==> config.mk <==
export PLATFORM = asap7
export DESIGN_NAME = trace_buffer
export DESIGN_NICKNAME = d
export VERILOG_FILES = /design/src/rtl/trace_buffer.sv
export SDC_FILE = /design/constraint.sdc
export NUM_CORES = 2
export LEC_CHECK = 0
export BUFFER_PORTS_ARGS = -buffer_cell BUFx2_ASAP7_75t_R
export CORE_MARGIN = 1
export CORE_UTILIZATION = 46
export CORNER = WC
export DETAILED_ROUTE_END_ITERATION = 10
export PLACE_DENSITY = 0.69
export SYNTH_ARGS = -nofsm -noshare
export SYNTH_HDL_FRONTEND = slang
export SYNTH_SLANG_ARGS = --single-unit
==> constraint.sdc <==
# times in ps, capacitances in fF
create_clock -name Clk -period 1010 [get_ports Clk]
set_input_delay 202 -clock Clk [delete_from_list [all_inputs] [get_ports Clk]]
set_output_delay 202 -clock Clk [all_outputs]
set_load 1 [all_outputs]
==> src/rtl/trace_buffer.sv <==
// Retire-trace capture FIFO with arm/trigger/stop control and FWFT drain port.
// Optional macro TRACE_FILTER_EN: only lw/sw records are capture attempts.
module trace_buffer #(
    parameter int DEPTH     = 16,
    parameter int CAP_LIMIT = 0,
    localparam int AW       = $clog2(DEPTH)
) (
    input  logic          Clk,
    input  logic          Clrn,
    input  logic          valid_in,
    input  logic [31:0]   inst,
    input  logic [31:0]   addr,
    input  logic [31:0]   aluout,
    input  logic [31:0]   memout,
    input  logic          arm,
    input  logic          stop,
    input  logic          clear,
    input  logic          trig_en,
    input  logic [31:0]   trig_addr,
    output logic          out_valid,
    input  logic          out_ready,
    output logic [127:0]  out_data,
    output logic [AW:0]   count,
    output logic [15:0]   drop_cnt,
    output logic [1:0]    state
);

    typedef enum logic [1:0] {
        IDLE    = 2'd0,
        ARMED   = 2'd1,
        CAPTURE = 2'd2,
        DONE    = 2'd3
    } state_t;

    localparam logic [AW:0] FULL = (AW + 1)'(DEPTH);
    localparam logic [31:0] LIM  = 32'(CAP_LIMIT);

    state_t        state_q, state_d;
    logic [127:0]  mem [DEPTH];
    logic [AW-1:0] wr_ptr, rd_ptr;
    logic [AW:0]   count_q;
    logic [15:0]   drop_q;
    logic [31:0]   cap_q;
    logic [127:0]  hold_q;

    logic pass, hit, attempt, cap_zero;
    logic do_pop, do_write, limit_hit;

`ifdef TRACE_FILTER_EN
    assign pass = (inst[31:26] == 6'h23) || (inst[31:26] == 6'h2b);
`else
    assign pass = 1'b1;
`endif

    assign hit       = valid_in && (addr == trig_addr);
    assign out_valid = (count_q != '0);
    assign do_pop    = out_valid && out_ready && !clear;
    // A full FIFO still accepts a record when the head leaves on the same edge.
    assign do_write  = attempt && !clear && ((count_q != FULL) || do_pop);
    assign limit_hit = (LIM != 32'd0) && do_write && (cap_q + 32'd1 == LIM);

    always_comb begin
        state_d  = state_q;
        attempt  = 1'b0;
        cap_zero = 1'b0;
        unique case (state_q)
            IDLE: begin
                if (arm && !stop) begin
                    state_d  = ARMED;
                    cap_zero = 1'b1;
                end
            end
            ARMED: begin
                if (stop) begin
                    state_d = IDLE;
                end else if (!trig_en) begin
                    state_d = CAPTURE;
                end else if (hit) begin
                    state_d = CAPTURE;
                    attempt = pass;
                end
            end
            CAPTURE: begin
                if (stop) state_d = DONE;
                else      attempt = valid_in && pass;
            end
            DONE: begin
                if (arm && !stop) begin
                    state_d  = ARMED;
                    cap_zero = 1'b1;
                end
            end
            default: state_d = IDLE;
        endcase
        if (limit_hit) state_d = DONE;
    end

    always_ff @(posedge Clk) begin
        if (!Clrn && do_write) mem[wr_ptr] <= {addr, inst, aluout, memout};
    end

    always_ff @(posedge Clk) begin
        if (Clrn) begin
            state_q <= IDLE;
            wr_ptr  <= '0;
            rd_ptr  <= '0;
            count_q <= '0;
            drop_q  <= '0;
            cap_q   <= '0;
            hold_q  <= '0;
        end else if (clear) begin
            state_q <= IDLE;
            wr_ptr  <= '0;
            rd_ptr  <= '0;
            count_q <= '0;
            drop_q  <= '0;
            cap_q   <= '0;
        end else begin
            state_q <= state_d;
            if (do_write) wr_ptr <= wr_ptr + AW'(1);
            if (do_pop) begin
                rd_ptr <= rd_ptr + AW'(1);
                hold_q <= mem[rd_ptr];
            end
            unique case ({do_write, do_pop})
                2'b10:   count_q <= count_q + (AW + 1)'(1);
                2'b01:   count_q <= count_q - (AW + 1)'(1);
                default: count_q <= count_q;
            endcase
            if (attempt && !do_write && drop_q != 16'hFFFF)
                drop_q <= drop_q + 16'd1;
            if (cap_zero)      cap_q <= '0;
            else if (do_write) cap_q <= cap_q + 32'd1;
        end
    end

    // Empty FIFO keeps presenting the last entry that left.
    assign out_data = out_valid ? mem[rd_ptr] : hold_q;
    assign count    = count_q;
    assign drop_cnt = drop_q;
    assign state    = state_q;

endmodule

==> metrics.txt <==
minimum period implied by the final worst setup slack 990 ps; via count normalized by instance count 8.29; Max FO, Critical Path 64; worst stage delay on the critical path 137 ps; GP Congestion between 0.5 and 0.6; Sequential cell area 645 um2; vias between 100k and 150k; number of synthesized register bits between 2000 and 2500; H-Tree Level Count 3; destination of the worst register-to-register timing path mem[11][41]$_DFFE_PP_; hold path start memout[11]; actual transition at the worst max-transition pin ~270 ps; count of port buffers added during placement approximately 320; Reg-to-Reg Start state[1]$_SDFFE_PP0P_; Setup violations, final 0; summed instance area of the synthesized netlist 0.00153 mm2; data arrival time of the worst path slightly below 800 ps; kind of path behind the tightest hold check in -> reg; area delta synth->final 3.35%; family with the most delay on the worst path compound AO/OA/AOI/OAI gates; Sequential Power Share 50.5%; Clock Sinks 2211; filler cell count in the final layout around 16000; total internal power approximately 0.0033 W; count of placed standard cells including taps 12180; cell count of the worst reg-to-reg path 10; worst hold-check slack between 90 and 100 ps; number of buffer and inverter instances along the worst setup path 3; number of nets with antenna violations after detailed routing 0; iteration count of the initial detailed-routing pass 4; area leader, netlist DFFHQNx1_ASAP7_75t_R; die footprint 0.00356 mm2; routed wirelength normalized by instance count about 2.8 um; wire length of the first global-routing pass ~52000 um; clk_skew 20.6 ps; setup slack, reg-to-reg approximately 250 ps; synthesized netlist cell count 12074; remaining design rule violation count 0; Critical Setup Path Class reg -> out; Slew HR between 10% and 20%; CTS clk-pin slew, worst paths 24 ps; core region area 0.00331 mm2; Post-layout nets approximately 12000; number of ports placed on the die boundary between 300 and 400; Die Height 59.6 um; post-route setup TNS 0 ps; TritonCTS clock tree done; number of cell rows 213; top-area cell type share of the netlist area a little over two fifths; initial standard-cell utilization of the core a little under half; worst hold path depth 2; slowest cell on the critical path DFFHQNx3_ASAP7_75t_R; type of element launching the critical path flop; Final Non-Filler Cells between 10000 and 15000; kind of end point of the critical path output port; Combinational Power Share 4.1%; Max IR drop VDD between 1.5 and 2 mV; via count of the first global-routing pass between 90000 and 100k; final worst-path cycle share between 90% and 100%; status complete, no violations; leftover overflow at the end of global routing 0; Syn Nets about 12000; ranking of synthesized cells by area DFFHQNx1_ASAP7_75t_R (42%), NAND2x1_ASAP7_75t_R (15%), OA21x2_ASAP7_75t_R (12%), OA211x2_ASAP7_75t_R (7.0%), AO21x1_ASAP7_75t_R (5.8%); DR iter-0 viols 2109; Root Buffer BUFx16f_ASAP7_75t_R; upper clock frequency limit 1010 MHz; clock latency on the worst-skew pair roughly 170 ps; portion of total power attributed to the clock network a little under half; GRT Total Usage about 11%; TritonCTS Buffers ~120; die boundary width between 50 and 60 um; final wirelength 35300 um; number of hold violations in the final report 0; required time worst endpoint roughly 810 ps; end point of the worst hold path mem[9][11]$_DFFE_PP_; diodes inserted 0; post-synthesis sequential area ratio between 40 and 50%; CTS max path bufs 4; most frequent cell on the critical path BUFx2_ASAP7_75t_R; Sw Share 19.7%; multi-input combinational cell area ~740 um2; warnings from Yosys 1; Cell Pwr Density approximately 2600 mW/mm2; maximum number of pins on one net before global-route repair just over 90; switching power of the nets about 0.00082 W; number of different library cells in the post-synthesis netlist 30; share of final-layout standard cells stronger than drive strength 1 34.2%; static power due to leakage around 23000 nW; ordered cell list for the critical path BUFx2, BUFx5, OA211x2, OR3x1, AND3x1, AO21x1, OA21x2, BUFx2; syn_area_per_cell between 0.1 and 0.15 um2; number of max-slew violations in the final report 0; max cap viols 0; detailed placement HPWL around 22000 um
power by group through the flow:
stage,Clock (W),Sequential [W],Combinational [W]
after CTS,0.00191,0.00211,0.000170
after global placement,0,0.00217,0.000167
after detailed placement,0,0.00217,0.000169
after global routing,0.00197,0.00211,0.000177
final,0.00189,0.00211,0.000169
after floorplan,0,0.00217,0.000136
layout by cell type (no fill, tap or decap), types with 29 or more instances in the layout:
cell type / instances
OR3x1_ASAP7_75t_R: 268
BUFx4f_ASAP7_75t_R: 29
DFFHQNx1_ASAP7_75t_R: 2207
BUFx24_ASAP7_75t_R: 129
AO21x1_ASAP7_75t_R: 1012
BUFx2_ASAP7_75t_R: 505
AND3x1_ASAP7_75t_R: 133
OA211x2_ASAP7_75t_R: 920
OR2x2_ASAP7_75t_R: 117
INVx1_ASAP7_75t_R: 822
OAI21x1_ASAP7_75t_R: 122
NOR2x1_ASAP7_75t_R: 465
OA21x2_ASAP7_75t_R: 1829
AND2x2_ASAP7_75t_R: 187
BUFx6f_ASAP7_75t_R: 109
BUFx3_ASAP7_75t_R: 66
BUFx5_ASAP7_75t_R: 30
NAND2x1_ASAP7_75t_R: 2625
per-stage QoR:
step           util [%]  area [um2]  power, W  setup WS [ps]
5_1_grt            47.7        1580   0.00425         -0.818
3_3_place_gp       45.5        1510   0.00234           69.6
3_5_place_dp       45.5        1510   0.00234           69.1
6_report           47.7        1580   0.00417           19.7
4_1_cts            47.7        1580   0.00418          -3.30
2_1_floorplan         -        1530   0.00231            139
final cells by class:
type / count / share of cell area (%)
clock buffer: 196 / 4.23
clock inverter: 27 / 0.189
sequential: 2211 / 40.8
inverter: 828 / 2.31
tap: 641 / 1.18
multi-input combinational: 7795 / 47.1
timing repair buffer: 716 / 4.15
flip-flops by register name, indices dropped and copies added, names as in the netlist, named ones only:
name	cells
rd_ptr	4
state	2
hold_q	128
mem	2048
wr_ptr	4
drop_cnt	16
count	5
timing repair:
item | in CTS | in global routing
resized for setup | 31 | 39
setup buffers | 11 | 0
endpoints found under the hold margin | 0 | 0
hold buffers | 0 | 0
setup endpoints to repair | 124 | 60
pin swaps | 0 | 9
worst reg2reg max path, stage delays in order, from the launching register on:
cell and delay, ps:
DFFHQNx1_ASAP7_75t_R 108, INVx1_ASAP7_75t_R 38, OR3x1_ASAP7_75t_R 56, OR5x1_ASAP7_75t_R 80
OA21x2_ASAP7_75t_R 57, BUFx2_ASAP7_75t_R 67, OR4x1_ASAP7_75t_R 72, BUFx3_ASAP7_75t_R 59
BUFx2_ASAP7_75t_R 102, NAND2x1_ASAP7_75t_R 51, OA21x2_ASAP7_75t_R 38
synthesized netlist by cell type (all sizes together):
cell and instances:
AND2 188, AND3 133, AND4 4, AND5 4, AO21 1012, AO22 8
AO221 6, AO222 1, AOI21 22, AOI211 2, BUF 1240, DFFHQN 2211
FA 2, INV 828, NAND2 2625, NOR2 465, OA21 1829, OA211 920
OAI21 122, OAI22 7, OR2 117, OR3 268, OR4 28, OR5 9
XNOR2 7, XOR2 16
worst max-delay path by stage:
stage                                  to     startpoint  cells past startpoint
detailed placement  mem[12][69]$_DFFE_PP_       addr[27]                     12
CTS                          out_data[80]           flop                      9
global route                  out_data[6]           flop                     10
finish                      out_data[117]           flop                      8
global placement    mem[12][65]$_DFFE_PP_       addr[27]                     12
floorplan           count[2]$_SDFFE_PP0P_  trig_addr[12]                     15
cell families (layout without fill, tap and decap cells):
group                    after synthesis  in the layout  share of synthesized area (%)
buffers and inverters               2068           1767                           9.13
XOR/XNOR                              23             23                          0.241
AND/OR/NAND/NOR                     3841           3841                           22.0
flip-flops                          2211           2211                           42.2
adder cells (fa/ha/maj)                2              2                         0.0267
AO/OA/AOI/OAI                       3929           3929                           26.4
layer usage:
layer / track usage [%] / wire (um) / share of wire [%] / up-vias
M1: - / - / - / 38835
M2: 28.2 / 13900 / 40 / 58049
M3: 23.8 / 17200 / 49 / 5555
M4: 2.18 / 3400 / 9.7 / 501
M5: 1.46 / 683 / 1.9 / 6
M6: 0 / 0 / 0 / 0
M7: 0 / 0 / 0 / -
No activity file was read; power rests on OpenSTA's default activity.
